--- src/rtl/vector_mem_pkg.sv ---
// Shared types and constants for the vector load/store unit.
// Holds the sequencer state enum, memory geometry constants and a lane-slice helper.
package vector_mem_pkg;

    localparam int LANE_COUNT = 4;
    localparam int WORD_WIDTH = 64;
    localparam int MEM_ADDRESS_WIDTH = 19;
    localparam int IDX_WIDTH = $clog2(LANE_COUNT + 1);

    typedef enum logic [1:0] {
        IDLE,
        RUN,
        DRAIN,
        DONE
    } vlsuState_e;

    function automatic logic [WORD_WIDTH-1:0] laneSlice(
        input logic [LANE_COUNT*WORD_WIDTH-1:0] vec,
        input logic [IDX_WIDTH-1:0] idx
    );
        return vec[idx*WORD_WIDTH +: WORD_WIDTH];
    endfunction

endpackage

--- src/rtl/vector_address_gen.sv ---
// Element counter plus strided address accumulator (no multiplier).
// Ports: load (capture base/stride/length), advance (step one element),
// address/index of the current element, last (current element is final).
module vector_address_gen
    import vector_mem_pkg::*;
#(
    parameter int ADDRESS_WIDTH = MEM_ADDRESS_WIDTH,
    parameter int INDEX_WIDTH = IDX_WIDTH
) (
    input  logic                     clk,
    input  logic                     reset,
    input  logic                     load,
    input  logic [ADDRESS_WIDTH-1:0] base,
    input  logic [ADDRESS_WIDTH-1:0] stride,
    input  logic [INDEX_WIDTH-1:0]   length,
    input  logic                     advance,
    output logic [ADDRESS_WIDTH-1:0] address,
    output logic [INDEX_WIDTH-1:0]   index,
    output logic                     last
);

    localparam logic [INDEX_WIDTH-1:0] ONE = INDEX_WIDTH'(1);

    logic [ADDRESS_WIDTH-1:0] strideReg;
    logic [INDEX_WIDTH-1:0] lengthReg;

    // Adding the two's-complement stride modulo 2^ADDRESS_WIDTH gives
    // negative strides and silent wrap-around for free.
    always_ff @(posedge clk) begin
        if (reset) begin
            address <= '0;
            index <= '0;
            strideReg <= '0;
            lengthReg <= '0;
        end else if (load) begin
            address <= base;
            index <= '0;
            strideReg <= stride;
            lengthReg <= length;
        end else if (advance) begin
            address <= address + strideReg;
            index <= index + ONE;
        end
    end

    assign last = (index == lengthReg - ONE);

endmodule

--- src/rtl/vector_load_store_unit.sv ---
// Strided vector load/store sequencer: one element access per cycle to a 64-bit memory.
// Ports: start/isStore/baseAddress/stride/vectorLength/storeData command in; busy/done/loadData out;
// memWriteEnable/memReadAddress/memWriteAddress/memWriteData/memReadData to memory.
// Optional macro VLSU_MASK_EN adds elementMask (masked elements keep their cycle but do not access).
module vector_load_store_unit
    import vector_mem_pkg::*;
#(
    parameter int LANES = LANE_COUNT,
    parameter int DATA_WIDTH = WORD_WIDTH,
    parameter int ADDRESS_WIDTH = MEM_ADDRESS_WIDTH
) (
    input  logic                          clk,
    input  logic                          reset,
    input  logic                          start,
    input  logic                          isStore,
    input  logic [ADDRESS_WIDTH-1:0]      baseAddress,
    input  logic [ADDRESS_WIDTH-1:0]      stride,
    input  logic [$clog2(LANES+1)-1:0]    vectorLength,
    input  logic [LANES*DATA_WIDTH-1:0]   storeData,
`ifdef VLSU_MASK_EN
    input  logic [LANES-1:0]              elementMask,
`endif
    output logic                          busy,
    output logic                          done,
    output logic [LANES*DATA_WIDTH-1:0]   loadData,
    output logic                          memWriteEnable,
    output logic [ADDRESS_WIDTH-1:0]      memReadAddress,
    output logic [ADDRESS_WIDTH-1:0]      memWriteAddress,
    output logic [DATA_WIDTH-1:0]         memWriteData,
    input  logic [DATA_WIDTH-1:0]         memReadData
);

    localparam int VL_WIDTH = $clog2(LANES + 1);
    localparam int SEL_WIDTH = $clog2(LANES);
    localparam logic [VL_WIDTH-1:0] MAX_VL = VL_WIDTH'(LANES);

    vlsuState_e state, nextState;

    logic isStoreReg;
    logic [LANES*DATA_WIDTH-1:0] storeReg;
    logic [ADDRESS_WIDTH-1:0] readHold, writeHold, address;
    logic [VL_WIDTH-1:0] index, vlClamped;
    logic last, accept, issue, elementActive;
    logic capValid, capActive;
    logic [SEL_WIDTH-1:0] capIndex;
`ifdef VLSU_MASK_EN
    logic [LANES-1:0] maskReg;
`endif

    assign vlClamped = (vectorLength > MAX_VL) ? MAX_VL : vectorLength;
    assign accept = (state == IDLE) && start;
    assign issue = (state == RUN);

`ifdef VLSU_MASK_EN
    assign elementActive = maskReg[index[SEL_WIDTH-1:0]];
`else
    assign elementActive = 1'b1;
`endif

    vector_address_gen #(
        .ADDRESS_WIDTH(ADDRESS_WIDTH),
        .INDEX_WIDTH(VL_WIDTH)
    ) addrGen (
        .clk(clk),
        .reset(reset),
        .load(accept),
        .base(baseAddress),
        .stride(stride),
        .length(vlClamped),
        .advance(issue),
        .address(address),
        .index(index),
        .last(last)
    );

    always_ff @(posedge clk) begin
        if (reset) state <= IDLE;
        else state <= nextState;
    end

    always_comb begin
        nextState = state;
        unique case (state)
            IDLE: if (start) nextState = (vlClamped == '0) ? DONE : RUN;
            RUN: if (last) nextState = isStoreReg ? DONE : DRAIN;
            DRAIN: nextState = DONE;
            DONE: nextState = IDLE;
            default: nextState = IDLE;
        endcase
    end

    // Read data returns one cycle after its address, so each load issue
    // is remembered for one cycle and captured on the following edge.
    always_ff @(posedge clk) begin
        if (reset) begin
            isStoreReg <= 1'b0;
            storeReg <= '0;
`ifdef VLSU_MASK_EN
            maskReg <= '0;
`endif
            readHold <= '0;
            writeHold <= '0;
            capValid <= 1'b0;
            capActive <= 1'b0;
            capIndex <= '0;
            loadData <= '0;
        end else begin
            capValid <= issue && !isStoreReg;
            capActive <= elementActive;
            capIndex <= index[SEL_WIDTH-1:0];
            if (accept) begin
                isStoreReg <= isStore;
                storeReg <= storeData;
`ifdef VLSU_MASK_EN
                maskReg <= elementMask;
`endif
                if (!isStore) begin
                    for (int l = 0; l < LANES; l++) begin
                        if (l >= int'(vlClamped))
                            loadData[l*DATA_WIDTH +: DATA_WIDTH] <= '0;
                    end
                end
            end
            if (issue && isStoreReg) writeHold <= address;
            if (issue && !isStoreReg) readHold <= address;
            if (capValid)
                loadData[capIndex*DATA_WIDTH +: DATA_WIDTH] <=
                    capActive ? memReadData : '0;
        end
    end

    always_comb begin
        busy = (state == RUN) || (state == DRAIN);
        done = (state == DONE);
        memWriteEnable = issue && isStoreReg && elementActive;
        memWriteData = '0;
        memWriteAddress = writeHold;
        memReadAddress = readHold;
        if (issue && isStoreReg) begin
            memWriteData = laneSlice(storeReg, index);
            memWriteAddress = address;
        end
        if (issue && !isStoreReg) memReadAddress = address;
    end

endmodule

--- config.mk ---
export PLATFORM = asap7
export DESIGN_NAME = vector_load_store_unit
export DESIGN_NICKNAME = d
export VERILOG_FILES = /design/src/rtl/vector_mem_pkg.sv /design/src/rtl/vector_address_gen.sv /design/src/rtl/vector_load_store_unit.sv
export SDC_FILE = /design/constraint.sdc
export NUM_CORES = 1
export LEC_CHECK = 0
export BUFFER_PORTS_ARGS = -buffer_cell BUFx3_ASAP7_75t_R
export CORE_MARGIN = 2
export CORE_UTILIZATION = 35
export CORNER = WC
export DETAILED_ROUTE_END_ITERATION = 10
export GPL_TIMING_DRIVEN = 0
export PLACE_DENSITY = 0.55
export REMOVE_ABC_BUFFERS = 1
export SLEW_MARGIN = 20
export SYNTH_ARGS = -nofsm -noshare
export SYNTH_HDL_FRONTEND = slang
export SYNTH_HIERARCHICAL = 1
export SYNTH_MINIMUM_KEEP_SIZE = 0
export SYNTH_SLANG_ARGS = --single-unit
export TNS_END_PERCENT = 10
--- constraint.sdc ---
# times in ps, capacitances in fF
create_clock -name clk -period 940 [get_ports clk]
set_input_delay 282 -clock clk [delete_from_list [all_inputs] [get_ports clk]]
set_output_delay 282 -clock clk [all_outputs]
set_load 0.5 [all_outputs]
# --- Yosys cells after proc, flatten, opt, wreduce, memory -nomap -nowiden ---
# Cells that the tools add are included.
totals:
  regBits: 601
  out_inout_bits: 361
  inputBits: 365
  elab_cells: 63
classes:
  reduce_logical: 10
  n_mux: 22
  magnitude_cmp: 5
  n_eq_ne: 6
  addsub: 4
  n_shift: 3
ops:
  columns: ["operator", "count"]
  rows:
  - ["$mux 256", 4]
  - ["$mux 64", 6]
  - ["$bwmux 256", 1]
  - ["$shift 64x34->256 const A", 1]
  - ["$shiftx 256x10->64", 1]
  - ["$shiftx 64x34->256", 1]
  - ["$mux 19", 4]
  - ["$neg 8->34", 1]
  - ["$add 19x19->19", 1]
  - ["$pmux 2 s4", 1]
  - ["$ge 1x3->1 const A", 2]
  - ["$ge 2x3->1 const A", 2]
  - ["$mux 2", 3]
  - ["$eq 2x2->1 const B", 2]
  - ["$add 3x1->3 const B", 1]
  - ["$eq 3x3->1", 1]
  - ["$gt 3x3->1 const B", 1]
  - ["$logic_and 1x1->1", 3]
  - ["$logic_not 3->1", 1]
  - ["$mux 3", 1]
  - ["$sub 3x1->3 const B", 1]
  - ["$eq 2x1->1 const B", 1]
  - ["$logic_not 2->1", 1]
  - ["$mux 1", 2]
  - ["7 further kinds", 7]

# --- Depth between registers and ports, before layout ---
# Gate-level depths: netlist (run 1).
depth:
  word_depth: 9
  ltp_mapped: 14
  mapped_depth_nobuf: 9

# --- By module ---
# Netlist (run 1), hierarchy kept.
by_module_without_submodules:
  columns: ["mod", "n_inst", "cells_each", "area_per_inst_um2", "seq_area_each_um2"]
  rows:
  - ["vector_load_store_unit", 1, 3054, 387.332, 162.421]
  - ["vector_address_gen", 1, 391, 47.458, 12.830]

# --- Worst setup path after synthesis (run 1) ---
# OpenSTA, ideal clock, no wires.
synth_path:
  kind: "input -> register"
  startpoint: "input port start"
  endpoint: "register addrGen.address[11]"
  required_ps: 932.1
  path_stages: 13
  n_path_buf: 5
  setup_slack_ps: 203.9
  arrival_ps: 728.2
  setup_time_ps: 7.9
  cell_sequence: "INVx1 -> OR3x1 -> BUFx6f -> INVx3 -> BUFx2 -> BUFx3 -> OR2x2 -> BUFx2 -> NOR2x1 -> AO21x1 -> OR2x2 -> OA211x2 -> BUFx6f"
synth_between:
  elab_chain_cells: 2
  word_cells_on_any_way: 3
  classes_between: "mux (1); reduce/logical (2)"
synth_lines:
  columns: ["element", "line_no", "source"]
  rows:
  - ["from (decl)", "vector_load_store_unit.sv:14", "input logic start,"]
  - ["$logic_and 1x1->1 (*)", "vector_load_store_unit.sv:51", "assign accept = (state == IDLE) && start;"]
  - ["net accept", "vector_load_store_unit.sv:43", "logic last, accept, issue, elementActive;"]
  - ["$mux 19 or $reduce_bool 2->1 (tied branches)", null, null]
  - ["to (signal assigned)", "vector_address_gen.sv:36", "address <= base;"]
  - ["to (signal assigned)", "vector_address_gen.sv:41", "address <= address + strideReg;"]
  - ["to (decl)", "vector_address_gen.sv:17", "output logic [ADDRESS_WIDTH-1:0] address,"]
# The timed path passes the listed nets; every way through them passes the cells marked *.
# A chain may end at the register's enable or synchronous reset.

# --- Worst setup path in the final report (run 1) ---
layout_path:
  startpoint: "register addrGen.index[1]"
  endpoint: "output port memWriteData[16]"
layout_between:
  elab_chain_cells: 2
layout_lines:
  columns: ["element", "line_no", "source"]
  rows:
  - ["from (decl)", "vector_address_gen.sv:18", "output logic [INDEX_WIDTH-1:0] index,"]
  - ["from (signal assigned)", "vector_address_gen.sv:42", "index <= index + ONE;"]
  - ["$shiftx 256x10->64", "vector_mem_pkg.sv:21", "return vec[idx*WORD_WIDTH +: WORD_WIDTH];"]
  - ["$mux 64", "vector_load_store_unit.sv:139", "if (issue && isStoreReg) begin"]
  - ["to (decl)", "vector_load_store_unit.sv:29", "output logic [DATA_WIDTH-1:0] memWriteData,"]
# Every way passes these cells.

==> results of run 1 <==
-- repair_timing --
item / CTS / global route
pin swaps: 1 / 1
setup buffers: 5 / 4
cloned: 1 / 0
gates resized for setup: 5 / 5
endpoints found under the setup margin: 45 / 29
-- stage by stage --
| step | total power [W] | instances | util | instance area [um2] | setup WS (ps) |
|---|---|---|---|---|---|
| after floorplan | 0.000940 | 2873 | - | 388 | -3170 |
| after global placement | 0.00105 | 3921 | 0.376 | 461 | -4863 |
| after detailed placement | 0.000962 | 4101 | 0.402 | 493 | -9.30 |
| after CTS | 0.00143 | 4172 | 0.416 | 509 | 8.30 |
| after global routing | 0.00147 | 4178 | 0.417 | 510 | -7.16 |
| final | 0.00143 | 4178 | 0.417 | 510 | 29.9 |
-- worst max-delay path, stage by stage, from the launching register on --
cell and delay, ps:
DFFHQNx2 108, INVx6 38, BUFx16f 48, BUFx12f 39, BUFx16f 44, BUFx16f 43
NAND2x1 16, OA211x2 54, OA21x2 38, BUFx3 28
-- cell families after synthesis --
group | after synthesis | share of synthesized area
fa+ha+maj | 14 | 0.00439
simple gates | 855 | 0.173
flops | 601 | 0.403
buf+inv | 1007 | 0.152
xor+xnor | 35 | 0.0130
compound gates | 933 | 0.255
-- power by group through the flow --
stage | clock network [W] | registers (W) | logic [W]
2_1_floorplan | 0 | 0.000692 | 0.000248
3_3_place_gp | 0 | 0.000695 | 0.000355
3_5_place_dp | 0 | 0.000695 | 0.000267
4_1_cts | 0.000489 | 0.000676 | 0.000269
5_1_grt | 0.000507 | 0.000677 | 0.000282
6_report | 0.000482 | 0.000675 | 0.000268
-- layer usage --
layer	GRT usage	part of all wire	up-vias	wire length [um]
M5	0.0296	0.050	6	668
M6	0	0	0	0
M4	0.0741	0.16	373	2200
M1	-	-	11800	-
M7	0	0	-	0
M2	0.222	0.39	17000	5160
M3	0.169	0.40	1897	5340
-- registers in the layout, indices dropped and copies added (netlist names) --
name	cells
storeReg	256
isStoreReg	1
state	2
addrGen/lengthReg	3
writeHold	19
addrGen/strideReg	19
capValid	1
capActive	1
loadData	256
readHold	19
capIndex	2
addrGen/address	19
addrGen/index	3
-- path summary, 6_finish.rpt --
kind	startpoint	endpoint	slack, ps	cells past startpoint
worst max-delay path	addrGen/index[1]	memWriteData[16]	30	9
worst max register to register	state[0]	loadData[103]	147	17
worst min register to register	loadData[6]	loadData[6]	77	1
worst min-delay path	loadData[6]	loadData[6]	77	1
-- final cells by class --
type	count	area (um2)
inverter	435	19.5
timing repair buffer	915	96.0
fill	6262	714
sequential	601	175
clock inverter	4	0.904
timing repair inverter	1	0.0583
multi-input combinational	1837	194
clock buffer	62	15.0
tap	323	9.42
-- synth_stat cells, types with 34 or more instances --
master | n | area share
AND2x2 | 101 | 0.020
NAND2x1 | 385 | 0.077
AOI21x1 | 69 | 0.019
OR3x1 | 75 | 0.015
DFFHQNx1 | 601 | 0.40
INVx1 | 432 | 0.043
BUFx2 | 506 | 0.085
OAI22x1 | 200 | 0.067
OA21x2 | 128 | 0.030
OR2x2 | 227 | 0.046
NOR2x1 | 39 | 0.0078
BUFx3 | 34 | 0.0068
OA211x2 | 438 | 0.12
AO21x1 | 80 | 0.016
-- layout by cell type, fill, tap and decap left out, types with 57 or more instances in the layout --
cell	instances
AND2x2	101
BUFx16f	57
AOI21x1	69
OA21x2	128
OR2x2	227
INVx1	425
DFFHQNx1	598
NAND2x1	384
OAI22x1	200
BUFx3	736
BUFx4f	71
OA211x2	438
OR3x1	73
AO21x1	80
==> metrics, run 1 <==
post-synthesis instance area=435 um2; hold buffers post-CTS=0; TritonCTS clock tree=built; setup repair after global routing missed its margin=yes; Mean Syn Cell Area=0.126 um2; CORE AREA=1220 um2; crit path max fanout=33; max-cap viol count=0; post-detailed-route count of antenna-violating nets=0; portion of total power attributed to sequential cells=0.474; minimum clock period after layout=910 ps; Nets=roughly 4200; # setup viols final=0; Die Footprint=between 1500 and 2000 um2; clock share of power=0.338; hold violation count in the final report=0; DRT iter0 DRCs=between 600 and 700; Async SR Flop Fraction=0; area growth from synthesis to final layout=17.3%; Worst-Skew Late Latency=144 ps; switching power share of the total=0.254; ratio of final minimum period to clock period=0.968; leakage power figure=7850 nW; required time at the worst-slack endpoint=roughly 660 ps; status=complete, no violations; total negative slack for setup checks=0 ps; total count of max-transition violations in the final report=0; gate count after technology mapping=~3400; #FFs+latches synth=601; Yosys warnings=33; Clk pin slew, worst setup/hold paths=22 ps; largest buffer count on any clock path=3; cell internal pwr=0.00105 W; Max rail drop VDD=~1.3 mV; total number of vias=31100; areal power density over the cells=2790 nW/um2; post-DP HPWL=10.6 mm; maximum clock frequency=1100 MHz; post-DR vias/cell=7.45; clock net sink count=~600; gr usage total=0.0995; DIE WIDTH=39.2 um; GRT Residual Overflow=0; switching power of the nets=around 0.00036 W; number of I/O port buffers=725; class of the tightest hold or removal check=flop to flop; global-route wire length before repair=18.5 mm; Inserted Diodes=0; type of element capturing the critical path=output port; die extent in y=39.2 um; number of CTS-inserted buffers=38; # IOs=slightly above 700; average wire per cell in the routed design=3.20 um; DRC viols=0; Placement Rows=129; WHS=between 70 and 80 ps; Initial Utilization=0.355; Synth Flop Type=DFFHQNx1; fraction of the yosys area taken by sequential cells=0.403; length of the first detailed-routing pass in iterations=4; total detailed-routing wirelength=~13 mm; largest net degree at the start of global routing=72; GPL Wtd Cong=0.558; H-Tree Level Count=2; Worst Tran Pin Value=183 ps; via count of the first global-routing pass=roughly 27000; count of different cell masters after synthesis=between 40 and 50; critical path class=flop to output port; Max transition margin=0.427; share of post-route cells with drive strength above 1=0.506; Crit path arrival time=628 ps; clock root buffer=BUFx8; combinational share of power=0.188; Setup crit start kind=flop; skew final=~16 ps
(Power assumes the default switching activity.)
==> run 2, diff against run 1 <==
--- a/config.mk
+++ b/config.mk
@@ -5,6 +5,7 @@
 export SDC_FILE = /design/constraint.sdc
 export NUM_CORES = 1
 export LEC_CHECK = 0
+export ABC_AREA = 1
 export BUFFER_PORTS_ARGS = -buffer_cell BUFx3_ASAP7_75t_R
 export CORE_MARGIN = 2
 export CORE_UTILIZATION = 35
==> metrics, run 2 <==
switching power of the nets=0.000472 W (was 0.000362 W); Worst-Skew Late Latency=141 ps (was 144 ps); fillcell total=6242 (was 6262); max-cap viol count=0 (unchanged); Worst Tran Pin Value=181 ps (was 183 ps); type of element capturing the critical path=output port (unchanged); total power consumption of the routed design=0.00164 W (was 0.00143 W); portion of total power attributed to sequential cells=0.439 (was 0.474); fraction of the yosys area taken by sequential cells=0.395 (was 0.403); Yosys warnings=33 (unchanged); design area=528 um2 (was 510 um2); number of I/O port buffers=725 (unchanged); post-DR vias/cell=7.23 (was 7.45); post-synthesis cell type with the largest combined area=DFFHQNx1 (unchanged); critical path class=flop to output port (unchanged); family with the most delay on the worst path=buffers and inverters (unchanged); count of different cell masters after synthesis=34 (was 42); buffers and inverters on the worst path=9 (was 6); status=complete, no violations (unchanged); average wire per cell in the routed design=3.09 um (was 3.20 um); M3 global-route usage=0.175 (was 0.169); TritonCTS clock tree=built (unchanged); share of the synthesized area in the top cell type=0.395 (was 0.403); skew final=13.0 ps (was 15.8 ps); clock share of power=0.295 (was 0.338); share of post-route cells with drive strength above 1=0.355 (was 0.506); top cells by area in the synthesized netlist=DFFHQNx1, NAND2x1, AOI21x1, BUFx2, OA211x2 (was DFFHQNx1, OA211x2, BUFx2, NAND2x1, OAI22x1); clock net sink count=601 (unchanged); # IOs=726 (unchanged); Die Footprint=1570 um2 (was 1540 um2); clock root buffer=BUFx8 (unchanged); Clk pin slew, worst setup/hold paths=23 ps (was 22 ps); most common cell after layout, fill and taps aside=NAND2x1 (was BUFx3); number of CTS-inserted buffers=39 (was 38); simple-gate share of the synthesized area=0.179 (was 0.173); global-route wire length before repair=19.3 mm (was 18.5 mm); setup slack after layout=21.6 ps (was 29.9 ps); Inserted Diodes=0 (unchanged); ratio of final minimum period to clock period=0.977 (was 0.968); DIE WIDTH=39.6 um (was 39.2 um); utilization of the core after routing=0.420 (was 0.417); most frequent cell after synthesis=NAND2x1 (was DFFHQNx1); areal power density over the cells=3100 nW/um2 (was 2790 nW/um2); most frequent CP cell=BUFx6f (was BUFx16f); class of the tightest hold or removal check=flop to flop (unchanged); maximum clock frequency=1090 MHz (was 1100 MHz); gr usage total=0.101 (was 0.0995); hold buffers post-CTS=0 (unchanged); XOR/XNOR share of the synthesized area=0.00943 (was 0.0130); H-Tree Level Count=2 (unchanged); Initial Utilization=0.353 (was 0.355); most frequent cells in the layout=NAND2x1, BUFx3, DFFHQNx1 (was BUFx3, DFFHQNx1, OA211x2); required time at the worst-slack endpoint=658 ps (about the same); Top Registers=loadData x256, storeReg x256 (unchanged); post-detailed-route count of antenna-violating nets=0 (unchanged); placed instance area=511 um2 (was 493 um2); combinational share of power=0.266 (was 0.188); total number of vias=32000 (was 31100); Placement Rows=131 (was 129); hold violation count in the final report=0 (unchanged); Max transition margin=0.433 (was 0.427); Mean Syn Cell Area=0.123 um2 (was 0.126 um2); gate count after technology mapping=3621 (was 3445); switching power share of the total=0.288 (was 0.254); post-DP HPWL=10.9 mm (was 10.6 mm); setup repair after global routing missed its margin=yes (unchanged); total detailed-routing wirelength=13.7 mm (was 13.4 mm); dominant combinational cell family by area after synthesis=compound AO/OA/AOI/OAI gates (unchanged); #FFs+latches synth=601 (unchanged); total count of max-transition violations in the final report=0 (unchanged); Synth Flop Type=DFFHQNx1 (unchanged); area growth from synthesis to final layout=18.9% (was 17.3%); most frequent cells after synthesis=NAND2x1, DFFHQNx1, BUFx2 (was DFFHQNx1, BUFx2, OA211x2); cell internal pwr=0.00116 W (was 0.00105 W); GRT Residual Overflow=0 (unchanged); post-synthesis instance area=444 um2 (was 435 um2); Setup crit start kind=flop (unchanged); Nets=4434 (was 4195); # setup viols final=0 (unchanged); DRT iter0 DRCs=656 (was 687); via count of the first global-routing pass=28600 (was 27000); pre-CTS setup slack=-55.5 ps (was -9.30 ps); biggest cell delay along the critical path=94 ps (was 108 ps); M2 track demand over resource=0.223 (was 0.222); GPL Wtd Cong=0.579 (was 0.558); crit path max fanout=9 (was 33); Crit path arrival time=636 ps (was 628 ps); total negative slack for setup checks=0 ps (unchanged); largest net degree at the start of global routing=59 (was 72); critical-path cell list=INVx3, OR4x1, BUFx6f, BUFx4f, BUFx6f, BUFx4f, BUFx6f, BUFx6f, BUFx12f, AOI21x1, BUFx3 (was INVx6, BUFx16f, BUFx12f, BUFx16f, BUFx16f, NAND2x1, OA211x2, OA21x2, BUFx3); leakage power figure=7580 nW (was 7850 nW); largest buffer count on any clock path=3 (unchanged); adder and majority cell fraction of the synthesized area=0.00253 (was 0.00439); CORE AREA=1260 um2 (was 1220 um2); slowest CP cell=DFFHQNx2 (unchanged); Async SR Flop Fraction=0 (unchanged); Max rail drop VDD=1.30 mV (was 1.27 mV); M4 Resource Use GR=0.0800 (was 0.0741); length of the first detailed-routing pass in iterations=4 (unchanged); minimum clock period after layout=918 ps (was 910 ps); DRC viols=0 (unchanged); post-synthesis compound-gate area fraction=0.280 (was 0.255); die extent in y=39.6 um (was 39.2 um); gr busiest metal=M2 (unchanged)
run 2: changes by cell type after synthesis, sizes merged, moves of 10 or more:
cell | previous run | this run
XNOR2 | 18 | 7
INV | 435 | 401
OAI22 | 200 | 0
NAND2 | 385 | 772
OA211 | 438 | 268
AO21 | 81 | 342
AND2 | 102 | 56
OA21 | 128 | 59
AO22 | 0 | 10
AOI21 | 69 | 364
OR3 | 75 | 2
OR2 | 228 | 5
BUF | 572 | 533
OAI21 | 4 | 104
run 2: tightest hold or removal path, cell delays in order, from the launching register on:
cell and delay [ps]:
DFFHQNx1 72, INVx1 17, OAI21x1 13, AOI21x1 12
run 2: cells by family (layout without fill, tap and decap cells):
group / Yosys count / count (layout)
buffers and inverters: 934 / 1410
AND/OR/NAND/NOR: 896 / 896
flip-flops: 601 / 601
adder cells (fa/ha/maj): 8 / 8
AO/OA/AOI/OAI: 1156 / 1156
XOR/XNOR: 26 / 26
run 2: power by group through the flow:
stage	Combinational, W	Sequential (W)	Clock (W)
6_report	0.000435	0.000719	0.000483
4_1_cts	0.000438	0.000720	0.000490
3_3_place_gp	0.000572	0.000740	0
5_1_grt	0.000458	0.000722	0.000507
2_1_floorplan	0.000409	0.000736	0
3_5_place_dp	0.000433	0.000740	0
run 2: cell type report:
cell class,count,area [um2],area share
tap,328,9.56,0.0181
clock inverter,10,1.69,0.00320
sequential,601,175,0.332
timing repair buffer,939,99.7,0.189
clock buffer,60,14.6,0.0276
inverter,401,18.1,0.0342
multi-input combinational,2086,209,0.396
run 2: worst paths after layout:
kind | startpoint | to | slack (ps) | cells past startpoint
worst max register to register | state[1] | loadData[168] | 106 | 17
worst min-delay path | loadData[218] | loadData[218] | 93 | 3
worst min register to register | loadData[218] | loadData[218] | 93 | 3
worst max-delay path | state[1] | memWriteData[42] | 22 | 11
run 2: per-layer routing:
| layer | routed length, um | vias up |
|---|---|---|
| M5 | 580 | 8 |
| M4 | 2320 | 375 |
| M7 | 0 | - |
| M3 | 5560 | 1847 |
| M1 | - | 12300 |
| M6 | 0 | 0 |
| M2 | 5200 | 17400 |
run 2: metrics by stage:
step,hold WS [ps],instances
finish,92.7,4425
global route,95.5,4425
CTS,92.3,4426
detailed placement,92.2,4347
global placement,91.8,4141
floorplan,91.0,3088
run 2: timing repair:
action / CTS / global route
endpoints found under the setup margin: 53 / 15
resized for setup: 12 / 7
pin swaps: 1 / 1
setup buffers: 11 / 0
gates cloned: 0 / 0
==> run 3, diff against run 2 <==
--- a/config.mk
+++ b/config.mk
@@ -7,7 +7,7 @@
 export LEC_CHECK = 0
 export ABC_AREA = 1
 export BUFFER_PORTS_ARGS = -buffer_cell BUFx3_ASAP7_75t_R
-export CORE_MARGIN = 2
+export CORE_MARGIN = 1
 export CORE_UTILIZATION = 35
 export CORNER = WC
 export DETAILED_ROUTE_END_ITERATION = 10
==> metrics, run 3 (synthesized netlist as in run 2, its figures left out) <==
status=complete, no violations (unchanged); class of the tightest hold or removal check=flop to flop (unchanged); placed instance area=512 um2 (was 511 um2); GRT Residual Overflow=0 (unchanged); Nets=4430 (was 4434); clock root buffer=BUFx8 (unchanged); Worst-Skew Late Latency=144 ps (was 141 ps); hold violation count in the final report=0 (unchanged); # setup viols final=0 (unchanged); via count of the first global-routing pass=28700 (was 28600); critical path class=flop to output port (unchanged); global-route wire length before repair=18.3 mm (was 19.3 mm); M4 wire length=2.13 mm (was 2.32 mm); required time at the worst-slack endpoint=658 ps (about the same); total power consumption of the routed design=0.00162 W (was 0.00164 W); worst reg2reg path startpoint=state[1] (unchanged); Hold Crit Endpoint=loadData[242] (was loadData[218]); maximum clock frequency=1110 MHz (was 1090 MHz); Max rail drop VDD=1.19 mV (was 1.30 mV); max-cap viol count=0 (unchanged); Placement Rows=131 (unchanged); Initial Utilization=0.353 (about the same); length of the first detailed-routing pass in iterations=5 (was 4); gr usage total=0.106 (was 0.101); areal power density over the cells=3070 nW/um2 (was 3100 nW/um2); design area=527 um2 (was 528 um2); endpoint of the most critical register-to-register path=storeReg[68] (was loadData[168]); total negative slack for setup checks=0 ps (unchanged); number of CTS-inserted buffers=38 (was 39); largest buffer count on any clock path=3 (unchanged); pre-CTS setup slack=-9.57 ps (was -55.5 ps); H-Tree Level Count=2 (unchanged); most common cell after layout, fill and taps aside=NAND2x1 (unchanged); post-DP HPWL=10.1 mm (was 10.9 mm); clock net sink count=601 (unchanged); setup slack after layout=35.8 ps (was 21.6 ps); # IOs=726 (unchanged); CORE AREA=1260 um2 (about the same); utilization of the core after routing=0.419 (was 0.420); skew final=16.7 ps (was 13.0 ps); Crit path arrival time=622 ps (was 636 ps); area of the multi-input gates=209 um2 (unchanged); type of element capturing the critical path=output port (unchanged); cell depth of the worst min-delay path=3 (unchanged); Top Registers=loadData x256, storeReg x256 (unchanged); post-DR vias/cell=7.16 (was 7.23); combinational share of power=0.267 (was 0.266); share of post-route cells with drive strength above 1=0.355 (about the same); DIE WIDTH=37.6 um (was 39.6 um); average wire per cell in the routed design=2.90 um (was 3.09 um); total number of vias=31700 (was 32000); Worst Tran Pin Value=160 ps (was 181 ps); crit path max fanout=10 (was 9); largest net degree at the start of global routing=57 (was 59); setup repair after global routing missed its margin=no (was yes); ratio of final minimum period to clock period=0.962 (was 0.977); total count of max-transition violations in the final report=0 (unchanged); area growth from synthesis to final layout=18.8% (was 18.9%); portion of total power attributed to sequential cells=0.444 (was 0.439); die extent in y=37.6 um (was 39.6 um); Setup crit start kind=flop (unchanged); most frequent cells in the layout=NAND2x1, BUFx3, DFFHQNx1 (unchanged); worst setup slack for register-to-register paths=138 ps (was 106 ps); Max transition margin=0.500 (was 0.433); minimum clock period after layout=904 ps (was 918 ps); cell internal pwr=0.00114 W (was 0.00116 W); Die Footprint=1410 um2 (was 1570 um2); hold path startpoint=loadData[242] (was loadData[218]); DRC viols=0 (unchanged); M2 wire length=4.80 mm (was 5.20 mm); leakage power figure=7580 nW (about the same); DRT iter0 DRCs=487 (was 656); Clk pin slew, worst setup/hold paths=23 ps (about the same); clock share of power=0.288 (was 0.295); fillcell total=6156 (was 6242); TritonCTS clock tree=built (unchanged); switching power of the nets=0.000469 W (was 0.000472 W); switching power share of the total=0.289 (was 0.288); Worst Reg-to-Reg Cells=15 (was 17); post-detailed-route count of antenna-violating nets=0 (unchanged); GPL Wtd Cong=0.569 (was 0.579); total detailed-routing wirelength=12.8 mm (was 13.7 mm); register area=175 um2 (unchanged); Inserted Diodes=0 (unchanged); number of I/O port buffers=725 (unchanged); routed length on M3=5.34 mm (was 5.56 mm)
run 3: worst max path at each step:
| stage | cells after the start | end | start |
|---|---|---|---|
| after global placement | 6 | addrGen/address[1] | start |
| final | 9 | memReadAddress[17] | state[1] |
| after floorplan | 5 | addrGen/address[1] | start |
| after global routing | 9 | memReadAddress[17] | state[1] |
| after detailed placement | 15 | storeReg[76] | start |
| after CTS | 10 | memReadAddress[14] | state[0] |
run 3: critical path, cell delays in order (launching register included):
cell      delay, ps
DFFHQNx2        101
BUFx2            57
AND3x4           66
BUFx4f           45
BUFx4f           40
BUFx4f           40
BUFx4f           39
NAND2x1          24
OAI21x1          23
BUFx3            30
run 3: metrics by stage:
step,hold WS [ps],std cells
2_1_floorplan,91.0,3088
3_3_place_gp,91.6,4141
3_5_place_dp,92.2,4351
4_1_cts,92.3,4422
5_1_grt,96.3,4422
6_report,91.5,4422
run 3: cell type report:
cell class,count,area share
well taps,328,0.0181
clock inverters,10,0.00249
multi-input cells,2086,0.397
inverters,401,0.0343
repair buffers,936,0.190
flip-flops and latches,601,0.332
clock buffers,60,0.0262
run 3: power by group through the flow:
stage	combinational [W]	sequential, W	clock (W)
floorplan	0.000409	0.000736	0
global placement	0.000573	0.000740	0
detailed placement	0.000433	0.000740	0
CTS	0.000437	0.000720	0.000474
global route	0.000456	0.000722	0.000493
finish	0.000433	0.000719	0.000467
run 3: metal layers:
layer	GRT usage	vias to the layer above	part of all wire
M1	-	12300	-
M2	0.232	17200	0.37
M3	0.188	1745	0.42
M4	0.0794	386	0.17
M5	0.0271	14	0.042
M6	0	2	0.00086
M7	0	-	0
run 3: timing repair:
item                       CTS  global route
setup endpoints to repair   42             3
gates resized for setup      9             1
hold buffers                 0             0
setup buffers                4             0
